[src/rtl/mux16_merge.sv]
// Two-source to one-sink stream merger with round-robin arbitration,
// burst locking on the granted source and a registered output stage.
module mux16_merge #(
    parameter int WIDTH = 16
) (
    input  logic             clk,
    input  logic             rst_n,
    input  logic [WIDTH-1:0] a_data,
    input  logic             a_valid,
    input  logic             a_last,
    output logic             a_ready,
    input  logic [WIDTH-1:0] b_data,
    input  logic             b_valid,
    input  logic             b_last,
    output logic             b_ready,
    output logic [WIDTH-1:0] out_data,
    output logic             out_sel,
    output logic             out_last,
    output logic             out_valid,
    input  logic             out_ready
);

    typedef enum logic [1:0] {
        IDLE   = 2'd0,
        LOCK_A = 2'd1,
        LOCK_B = 2'd2
    } state_t;

    state_t state;
    logic   rr_last;
    logic   space;
    logic   grant_a;
    logic   grant_b;
    logic   a_acc;
    logic   b_acc;

    assign space = ~out_valid | out_ready;

    // A locked source keeps its grant even while its valid is low.
    always_comb begin
        grant_a = 1'b0;
        grant_b = 1'b0;
        case (state)
            IDLE: begin
                if (a_valid && (!b_valid || rr_last)) begin
                    grant_a = 1'b1;
                end else if (b_valid) begin
                    grant_b = 1'b1;
                end
            end
            LOCK_A:  grant_a = 1'b1;
            LOCK_B:  grant_b = 1'b1;
            default: begin
                grant_a = 1'b0;
                grant_b = 1'b0;
            end
        endcase
    end

    assign a_ready = rst_n & grant_a & space;
    assign b_ready = rst_n & grant_b & space;
    assign a_acc   = a_valid & a_ready;
    assign b_acc   = b_valid & b_ready;

    always_ff @(posedge clk) begin
        if (!rst_n) begin
            out_data  <= '0;
            out_sel   <= 1'b0;
            out_last  <= 1'b0;
            out_valid <= 1'b0;
        end else if (a_acc) begin
            out_data  <= a_data;
            out_sel   <= 1'b0;
            out_last  <= a_last;
            out_valid <= 1'b1;
        end else if (b_acc) begin
            out_data  <= b_data;
            out_sel   <= 1'b1;
            out_last  <= b_last;
            out_valid <= 1'b1;
        end else if (out_valid && out_ready) begin
            out_valid <= 1'b0;
        end
    end

    // rr_last starts at b so that a wins the first tie after reset.
    always_ff @(posedge clk) begin
        if (!rst_n) begin
            state   <= IDLE;
            rr_last <= 1'b1;
        end else begin
            case (state)
                IDLE: begin
                    if (a_acc) begin
                        rr_last <= 1'b0;
                        state   <= a_last ? IDLE : LOCK_A;
                    end else if (b_acc) begin
                        rr_last <= 1'b1;
                        state   <= b_last ? IDLE : LOCK_B;
                    end
                end
                LOCK_A: begin
                    if (a_acc && a_last) begin
                        state <= IDLE;
                    end
                end
                LOCK_B: begin
                    if (b_acc && b_last) begin
                        state <= IDLE;
                    end
                end
                default: state <= IDLE;
            endcase
        end
    end

endmodule
[config.mk]
export PLATFORM = ihp-sg13g2
export DESIGN_NAME = mux16_merge
export DESIGN_NICKNAME = d
export VERILOG_FILES = /design/src/rtl/mux16_merge.sv
export SDC_FILE = /design/constraint.sdc
export NUM_CORES = 1
export LEC_CHECK = 0
export BUFFER_PORTS_ARGS = -buffer_cell sg13g2_buf_1
export CORE_MARGIN = 17
export CORE_UTILIZATION = 48
export DETAILED_ROUTE_END_ITERATION = 8
export HOLD_SLACK_MARGIN = 0.05
export PLACE_DENSITY_LB_ADDON = 0.25
export SYNTH_ARGS = -nofsm -noshare
export SYNTH_HDL_FRONTEND = slang
export SYNTH_SLANG_ARGS = --single-unit
[constraint.sdc]
create_clock -name clk -period 1.3 [get_ports clk]
set_clock_uncertainty 0.05 [all_clocks]
set_input_delay 0.13 -clock clk [delete_from_list [all_inputs] [get_ports clk]]
set_output_delay 0.13 -clock clk [all_outputs]
set_load 0.02 [all_outputs]
==> results by group, run 1 <==
CTS
  – CTS root buf: buf_2
  – H-tree depth: 2
  – CTS tree: built
  – Clock latency on the worst-skew pair: 0.20 ns
  – Max Buffers Root-to-Sink: 2
  – Clk pin slew, worst setup/hold paths: 0.07 ns
  – # Post-CTS Setup Buffers: 0
  – Count of clock tree sinks: 22
  – Hold-fix buffers, CTS: 0
  – Post-cts resize count: 0
  – Inserted Clock Buffers: 5

Synthesis
  – Register bit total from synthesis: 22
  – Synthesized cell area: 2107 um^2
  – Largest area contributor in the netlist: dfrbpq_1
  – Ys flop type: dfrbpq_1
  – Yosys top cell area share: 51.16%
  – Top post-synthesis cells by area: dfrbpq_1 51%, nand3_1 15%, nand2_1 13%
  – Cell count after synthesis: 130
  – Syn_area_per_cell: 16.20 um^2
  – Seq/Total Area, Yosys: 51.16%
  – YS warnings: 1
  – Number of distinct library cells after synthesis: 23

Placement
  – Gpl congestion: 0.5333
  – Placed insts: 213
  – IO buf count: 59
  – Placed Area: 2600 um^2
  – DP HPWL: 3.845 mm
  – Pre-CTS WS: 0.1289 ns

Finish
  – Cell area after layout: 2689 um^2
  – Area growth syn-to-layout: 27.65%
  – Layout Cells excl Fill: 222
  – # diodes: 0
  – Most common cell after layout, fill and taps aside: buf_1
  – Fraction of final layout cells with drive strength greater than 1: 5.405%
  – Final net count: 261
  – Most frequent cells in the layout: 67 x buf_1, 37 x nand2_1, 34 x nand3_1, 22 x dfrbpq_1, 22 x tiehi

Floorplanning
  – Ports: 60
  – Chip Width: 100.2 um
  – Initial Utilization: 49.85%
  – Tap Count: 0
  – # rows: 17
  – Height of the die: 100.2 um
  – CORE AREA: 4226 um^2
  – Die area: 10050 um^2

Detailed routing
  – Metal4 Wirelength: 144 um
  – Pre-antenna DRT Iters: 4
  – Post-DRT Antenna Nets: 0
  – WL Metal2: 2.303 mm
  – DR WL Metal3: 2.132 mm
  – DRT Wirelength: 4.579 mm
  – Vias/cell: 5.104
  – DR vias: 1133
  – DRC viols: 0
  – WL/cell: 20.63 um
  – DR iter-0 viols: 52

GRT
  – Metal4 usage: 0%
  – GR Util Metal3: 11.43%
  – Gr ovfl total: 0
  – Pin count of the biggest net entering global routing: 9
  – GRT Overall Usage: 6.774%
  – Most used routing layer: Metal2
  – Metal2 usage in global routing: 16.24%
  – Antenna violations before repair: 0
  – First-pass GRT wire length: 7.192 mm
  – Via count of the first global-routing pass: 1187

Power
  – Lkg Pwr: 105.3 nW
  – Max VDD drop: 6.699 mV
  – Power Density: 540.5 nW/um^2

STA
  – Final setup violation count: 0
  – Worst setup margin: 0.09319 ns
  – Min Tclk post-route: 1.207 ns
  – Max-fanout violation count: 0
  – Slew Limit Fails: 0
  – Highest clock rate: 828.6 MHz
  – Worst-margin pin slew: 0.1839 ns
  – Hold Fails Final Rpt: 0
  – Worst slew margin: 92.67%
  – Worst hold slack: 0.06245 ns
  – RSZ-0062 raised after global routing: false
  – Setup_tns: 0 ns
  – Period utilization: 92.83%

Status
  – Status: complete, no violations

Min path
  – Hold WC Path Type: in -> reg

Run
  – Max-cap violations: 0

Setup path
  – Crit Path Max Fanout: 8
  – WP data arrival: 1.24 ns
  – WP data required: 1.33 ns
  – Worst setup SP type: flop
  – Setup CP Type: reg -> reg
  – Crit path capture type: flop
-- cells by family after synthesis --
logic type / Yosys count / synth area share [%]
flip-flops: 22 / 51.16
other: 1 / 0.3445
AND/OR/NAND/NOR: 91 / 36.69
buffers and inverters: 6 / 7.149
AO/OA/AOI/OAI: 10 / 4.649
-- routing by layer --
layer	vias to the layer above	part of all wire [%]
Metal5	-	0
Metal2	486	50
Metal4	0	3.1
Metal1	617	-
Metal3	30	47
-- synthesized netlist by cell type, types with 2 or more instances --
| master | instances |
|---|---|
| nand2_1 | 37 |
| nand3_1 | 34 |
| dfrbpq_1 | 22 |
| a21oi_1 | 5 |
| nor2_1 | 4 |
| nor3_1 | 3 |
| o21ai_1 | 3 |
| buf_16 | 2 |
| buf_8 | 2 |
| nand2b_1 | 2 |
| nand2b_2 | 2 |
| nor2_2 | 2 |
| nor2b_1 | 2 |
-- worst paths after layout --
| path | startpoint | slack (ns) | cells after the start | endpoint |
|---|---|---|---|---|
| max reg2reg | state[0] | 0.09 | 6 | out_data[5] |
| max | state[0] | 0.09 | 6 | out_data[5] |
| min | a_data[14] | 0.06 | 3 | out_data[14] |
| min reg2reg | out_sel | 0.24 | 2 | out_sel |
-- power breakdown --
part / switching [mW] / total [mW] / internal (mW)
clock: 0.142 / 0.223 / 0.0815
combinational: 0.138 / 0.220 / 0.0823
sequential: 0.0217 / 1.01 / 0.988
total: 0.301 / 1.45 / 1.15
-- sequential cells by signal, indices dropped and copies added (netlist names) --
signal     cells
out_valid      1
state          2
out_sel        1
out_last       1
rr_last        1
out_data      16
-- worst max-delay path, stage by stage (launching register included) --
cell and delay (ns):
dfrbpq_1 0.23, nand2b_2 0.15, o21ai_1 0.14, or2_1 0.13, buf_1 0.19, nand3_1 0.13, nand3_1 0.06
-- final cells by class --
| type | instances | area (um^2) |
|---|---|---|
| fill | 237 | 1537 |
| sequential | 22 | 1078 |
| multi-input combinational | 101 | 870.9 |
| timing repair buffer | 69 | 518.9 |
| tie | 22 | 159.7 |
| clock buffer | 5 | 45.36 |
| clock inverter | 2 | 10.89 |
| inverter | 1 | 5.443 |
-- through the flow --
step / power [mW] / util, %
final: 1.453 / 63.63
after global routing: 1.519 / 63.63
after CTS: 1.460 / 62.86
after detailed placement: 1.244 / 61.53
after global placement: 1.238 / 61.53
after floorplan: 1.174 / -
(Power assumes the default switching activity.)
==> run 2: changes to the inputs <==
Clock period 1.3 ns to 1.35 ns, I/O delays scaled along.
==> run 2 against run 1 <==
Against the previous run:
- non-clock buffer count decreased by 2
- first-iteration DRC count grew 67%
- routed wire length grew 5.5%
- final cell count fell by 0.90%
- utilization decreased by 0.77 points
- hold slack better by 0.0042 ns
- highest routed layer unchanged
- die area stayed put
==> results by group, run 2 (synthesized netlist as in run 1, its figures left out) <==
Status
  – Status: complete, no violations

Setup path
  – Worst R2R End: out_data[5]
  – Crit path capture type: flop
  – Crit path launch: state[0]
  – Crit Path Max Fanout: 8
  – Top cell by count, worst path: nand3_1
  – CP max stage delay: 0.23 ns
  – Critical path's top delay family: simple AND/OR/NAND/NOR gates
  – Reg2Reg Depth: 6
  – Reg-to-reg startpoint: state[0]
  – WP data arrival: 1.25 ns
  – CP max-delay cell: dfrbpq_1
  – Worst setup SP type: flop
  – Buf/Inv on CP: 1
  – WP data required: 1.38 ns
  – Reg2Reg Setup Slack: 0.13 ns
  – Worst path depth: 6
  – Setup CP Type: reg -> reg
  – CP Cell Sequence: nand2b_2 -> o21ai_1 -> or2_1 -> buf_1 -> nand3_1 -> nand3_1
  – Critical Path Sink: out_data[5]

GRT
  – Via count of the first global-routing pass: 1191
  – Antenna violations before repair: 0
  – Pin count of the biggest net entering global routing: 9
  – GRT Overall Usage: 7.109%
  – First-pass GRT wire length: 7.588 mm
  – Gr ovfl total: 0

Floorplanning
  – Chip Width: 100.2 um
  – Die area: 10050 um^2
  – Ports: 60
  – Tap Count: 0
  – Height of the die: 100.2 um
  – # rows: 17
  – CORE AREA: 4226 um^2
  – Initial Utilization: 49.85%

CTS
  – # Post-CTS Setup Buffers: 0
  – Clock latency on the worst-skew pair: 0.19 ns
  – Clk pin slew, worst setup/hold paths: 0.07 ns
  – CTS root buf: buf_2
  – H-tree depth: 2
  – Max Buffers Root-to-Sink: 2
  – Count of clock tree sinks: 22
  – Hold-fix buffers, CTS: 0
  – Post-cts resize count: 0
  – Inserted Clock Buffers: 5
  – CTS tree: built

Finish
  – Top reg by flops: out_data
  – Layout fillers: 244
  – Most common cell after layout, fill and taps aside: buf_1
  – Area growth syn-to-layout: 26.10%
  – # diodes: 0
  – Largest regs: out_data (16), state (2)
  – Final net count: 259
  – Max reg flops: 16
  – Sequential cell area: 1078 um^2
  – Most frequent cells in the layout: 67 x buf_1, 37 x nand2_1, 34 x nand3_1, 22 x dfrbpq_1, 22 x tiehi
  – Fraction of final layout cells with drive strength greater than 1: 5.455%
  – Multi-input logic area: 870.9 um^2

STA
  – Final setup violation count: 0
  – Period utilization: 90.43%
  – RSZ-0062 raised after global routing: false
  – Worst-margin pin slew: 0.1897 ns
  – Hold Fails Final Rpt: 0
  – Max-fanout violation count: 0
  – Worst hold slack: 0.06660 ns
  – Min Tclk post-route: 1.221 ns
  – Worst slew margin: 92.44%
  – Slew Limit Fails: 0
  – Highest clock rate: 819.1 MHz
  – Setup_tns: 0 ns

Detailed routing
  – Pre-antenna DRT Iters: 4
  – DRT Wirelength: 4.831 mm
  – Post-DRT Antenna Nets: 0
  – DR iter-0 viols: 87
  – Vias/cell: 5.209
  – WL/cell: 21.96 um
  – DR vias: 1146
  – DRC viols: 0

Power
  – Clk pwr share: 15.6%
  – Max VDD drop: 5.301 mV
  – Internal Dissipation: 1.106 mW
  – Sw Share: 21.10%
  – Comb pwr share: 15.0%
  – Seq pwr share: 69.4%
  – Lkg Pwr: 105.7 nW
  – Total power: 1.402 mW
  – Power Density: 527.7 nW/um^2
  – Sw power: 295.9 uW

Min path
  – Worst hold path startpoint: a_data[4]
  – Hold WC Path Type: in -> reg

Placement
  – IO buf count: 59
  – Gpl congestion: 0.5473
  – DP HPWL: 4.020 mm

Run
  – Max-cap violations: 0
## run 2: changes by cell type in the layout (fill, tap and decap cells not counted), sizes merged
cell,change
dlygate4sd3,-2
## run 2: worst min-delay path by stage
| stage | endpoint | slack [ns] | depth (start not counted) |
|---|---|---|---|
| 6_report | out_data[4] | 0.07 | 3 |
| 5_1_grt | out_data[1] | 0.06 | 3 |
| 4_1_cts | out_data[1] | 0.05 | 3 |
| 3_5_place_dp | out_data[1] | 0.25 | 2 |
| 3_3_place_gp | out_sel | 0.23 | 2 |
| 2_1_floorplan | rr_last | 0.15 | 1 |
## run 2: power by group through the flow
stage                     Sequential (mW)  Combinational [mW]  Clock, mW
after floorplan                      1.02               0.110          0
after global routing                0.975               0.237      0.250
after detailed placement            0.989               0.212          0
final                               0.973               0.211      0.219
after CTS                           0.972               0.213      0.227
after global placement              0.987               0.206          0
## run 2: layer usage
metal / GRT usage (%) / routed length [um]
Metal2: 18.40 / 2489
Metal3: 10.97 / 2236
Metal4: 0 / 106
Metal5: 0 / 0
## run 2: worst min-delay path, stage by stage
cell and delay [ns]:
buf_1 0.05, nand2_1 0.03, nand3_1 0.06
## run 2: metrics by stage
step / util (%) / area, um^2 / setup WS, ns / cells
finish: 62.86 / 2656 / 0.1291 / 220
global route: 62.86 / 2656 / 0.05242 / 220
CTS: 62.86 / 2656 / 0.1441 / 220
detailed placement: 61.53 / 2600 / 0.1674 / 213
global placement: 61.53 / 2600 / 0.2557 / 213
floorplan: - / 2259 / 0.3179 / 151
## run 2: final cells by class
type / count / share of cell area (%)
Sequential cell: 22 / 40.57
Multi-Input combinational cell: 101 / 32.79
Timing Repair Buffer: 67 / 18.31
Tie cell: 22 / 6.011
Clock buffer: 5 / 1.708
Clock inverter: 2 / 0.4098
Inverter: 1 / 0.2049
==> run 3: changes to the inputs <==
Settings changed: ABC_AREA set to 1, CORE_UTILIZATION 48 to 49, SKIP_LAST_GASP set to 1.
==> run 3 against run 2 <==
Against the previous run:
- first-iteration DRC count is 45% lower
- hold slack better by 0.050 ns
- final area up 12%
==> results by group, run 3 <==
Min path
  – Hold WC Path Type: in -> reg
  – Worst hold path startpoint: out_ready
  – Worst Hold End: out_valid
  – Hold depth: 4

Finish
  – Layout fillers: 241
  – Sequential cell area: 1078 um^2
  – Largest regs: out_data (16), state (2)
  – Most common cell after layout, fill and taps aside: buf_1
  – Final net count: 297
  – Post-layout util: 68.54%
  – Most frequent cells in the layout: 76 x buf_1, 39 x nand2_1, 22 x dfrbpq_1, 22 x tiehi, 21 x nand3_1
  – Max reg flops: 16
  – Fraction of final layout cells with drive strength greater than 1: 6.977%
  – Multi-input logic area: 1014 um^2
  – Area growth syn-to-layout: 30.60%
  – # diodes: 0
  – Top reg by flops: out_data

Synthesis
  – Top post-synthesis cells by area: dfrbpq_1 47%, nand2_1 13%, nand3_1 8.3%
  – Cell count after synthesis: 159
  – Xor/xnor cell area share of the yosys netlist: 0%
  – Synthesized cell area: 2283 um^2
  – Top cells by count, synth: 40 x nand2_1, 22 x dfrbpq_1, 21 x nand3_1
  – Top-count cell post-synth: nand2_1
  – YS warnings: 1
  – Largest area contributor in the netlist: dfrbpq_1
  – Yosys top cell area share: 47.22%
  – Largest family of logic cells by synthesized area: simple AND/OR/NAND/NOR gates
  – Number of distinct library cells after synthesis: 18
  – Register bit total from synthesis: 22
  – Syn_area_per_cell: 14.36 um^2
  – Seq/Total Area, Yosys: 47.22%
  – Mux cell area share after synthesis: 0%
  – Compound-Gate Fraction of Synth Area: 9.936%
  – Ys flop type: dfrbpq_1
  – Post-synthesis simple-gate area fraction: 33.62%

Floorplanning
  – Tap Count: 0
  – Chip Width: 102.3 um
  – Ports: 60
  – Height of the die: 102.3 um
  – CORE AREA: 4349 um^2
  – Die area: 10460 um^2
  – Initial Utilization: 52.48%
  – # rows: 17

CTS
  – Max Buffers Root-to-Sink: 2
  – CTS root buf: buf_2
  – Inserted Clock Buffers: 5
  – Clk pin slew, worst setup/hold paths: 0.08 ns
  – Clock latency on the worst-skew pair: 0.20 ns
  – H-tree depth: 2
  – Count of clock tree sinks: 22
  – CTS tree: built

Run
  – Max-cap violations: 0

Detailed routing
  – DR iter-0 viols: 48
  – DRT Wirelength: 4.653 mm
  – DR vias: 1236
  – Vias/cell: 4.791
  – Post-DRT Antenna Nets: 0
  – Pre-antenna DRT Iters: 4
  – DRC viols: 0
  – WL/cell: 18.03 um

Setup path
  – CP max-delay cell: dfrbpq_1
  – Worst setup SP type: flop
  – Crit path capture type: flop
  – Worst R2R End: out_data[6]
  – Reg2Reg Depth: 11
  – Reg-to-reg startpoint: rr_last
  – Top cell by count, worst path: nand2_2
  – WP data arrival: 1.22 ns
  – Buf/Inv on CP: 3
  – Crit Path Max Fanout: 8
  – CP max stage delay: 0.21 ns
  – Reg2Reg Setup Slack: 0.15 ns
  – WP data required: 1.37 ns
  – Setup CP Type: reg -> reg
  – Critical path's top delay family: simple AND/OR/NAND/NOR gates
  – CP Cell Sequence: inv_2 -> nand2_2 -> nand2_2 -> nand3_1 -> nand2_1 -> nand3_1 -> nand2_2 -> buf_8 -> buf_1 -> o21ai_1 -> nor2b_1

STA
  – RSZ-0062 raised after global routing: false
  – Worst slew margin: 93.60%
  – Min Tclk post-route: 1.198 ns
  – Hold Fails Final Rpt: 0
  – Slew Limit Fails: 0
  – Setup_tns: 0 ns
  – Highest clock rate: 834.9 MHz
  – Final setup violation count: 0
  – Period utilization: 88.72%
  – Max-fanout violation count: 0
  – Worst-margin pin slew: 0.1604 ns

GRT
  – Antenna violations before repair: 0
  – Gr ovfl total: 0
  – Via count of the first global-routing pass: 1258
  – First-pass GRT wire length: 7.322 mm
  – Pin count of the biggest net entering global routing: 9
  – GRT Overall Usage: 6.234%

Placement
  – DP HPWL: 3.869 mm
  – IO buf count: 59
  – Gpl congestion: 0.5388

Power
  – Power Density: 486.9 nW/um^2
  – Max VDD drop: 4.657 mV
  – Lkg Pwr: 96.43 nW

Status
  – Status: complete, no violations
## run 3: cell types whose count changed after synthesis, moves of 3 or more
cell	previous run	this run
nand2_2	1	4
inv_1	1	9
o21ai_1	3	18
nand3_1	34	21
nand2_1	37	40
nor2b_1	2	17
## run 3: stage by stage
stage	hold slack, ns	cell area, um^2	std cells	total power [mW]	worst slack (ns)
3_3_place_gp	0.2255	2889	249	1.243	0.1095
4_1_cts	0.1084	2945	256	1.454	0.06687
5_1_grt	0.1212	2981	258	1.515	0.02184
3_5_place_dp	0.2523	2889	249	1.246	0.07847
2_1_floorplan	0.2159	2435	180	1.160	0.1689
6_report	0.1169	2981	258	1.451	0.1523
## run 3: worst register-to-register path, stage delays in order (launching register included)
cell,delay [ns]
dfrbpq_1,0.21
inv_2,0.03
nand2_2,0.06
nand2_2,0.03
nand3_1,0.09
nand2_1,0.06
nand3_1,0.11
nand2_2,0.11
buf_8,0.11
buf_1,0.09
o21ai_1,0.07
nor2b_1,0.05
## run 3: routing by layer
| metal | routed length, um | vias to the layer above | global-route usage [%] |
|---|---|---|---|
| Metal3 | 2095 | 21 | 9.969 |
| Metal5 | 0 | - | 0 |
| Metal4 | 111 | 0 | 0 |
| Metal1 | - | 707 | - |
| Metal2 | 2446 | 508 | 15.73 |
## run 3: logic make-up (layout without fill, tap and decap cells)
| kind of cell | Yosys count | after routing |
|---|---|---|
| and+or+nand+nor | 92 | 92 |
| AOI/OAI and AO/OA | 25 | 25 |
| other | 1 | 22 |
| DFF | 22 | 22 |
| buffers and inverters | 19 | 97 |
## run 3: how the worst max path moves through the flow
| stage | start | endpoint | cells after the start |
|---|---|---|---|
| 2_1_floorplan | out_valid | out_data[3] | 9 |
| 3_3_place_gp | b_valid | out_data[6] | 9 |
| 3_5_place_dp | b_valid | out_data[8] | 9 |
| 4_1_cts | rr_last | out_data[12] | 9 |
| 5_1_grt | rr_last | out_data[10] | 11 |
| 6_report | rr_last | out_data[6] | 11 |
## run 3: final cells by class
type / instances / share of cell area (%)
clock buffers: 5 / 1.522
repair buffers: 80 / 20.69
clock inverters: 2 / 0.3652
inverters: 10 / 1.887
flip-flops and latches: 22 / 36.15
multi-input cells: 117 / 34.02
tie cells: 22 / 5.356
## run 3: where the power goes
group          internal (mW)  switching [mW]
Combinational          0.110           0.154
Clock                 0.0787           0.137
Sequential             0.950          0.0217
Total                   1.14           0.313
## run 3: repair_timing
action                                  in CTS  in global routing
setup buffers                                0                  2
endpoints found under the setup margin       0                 16
hold endpoints to repair                     0                  0
hold buffers                                 0                  0
gates resized for setup                      0                  4
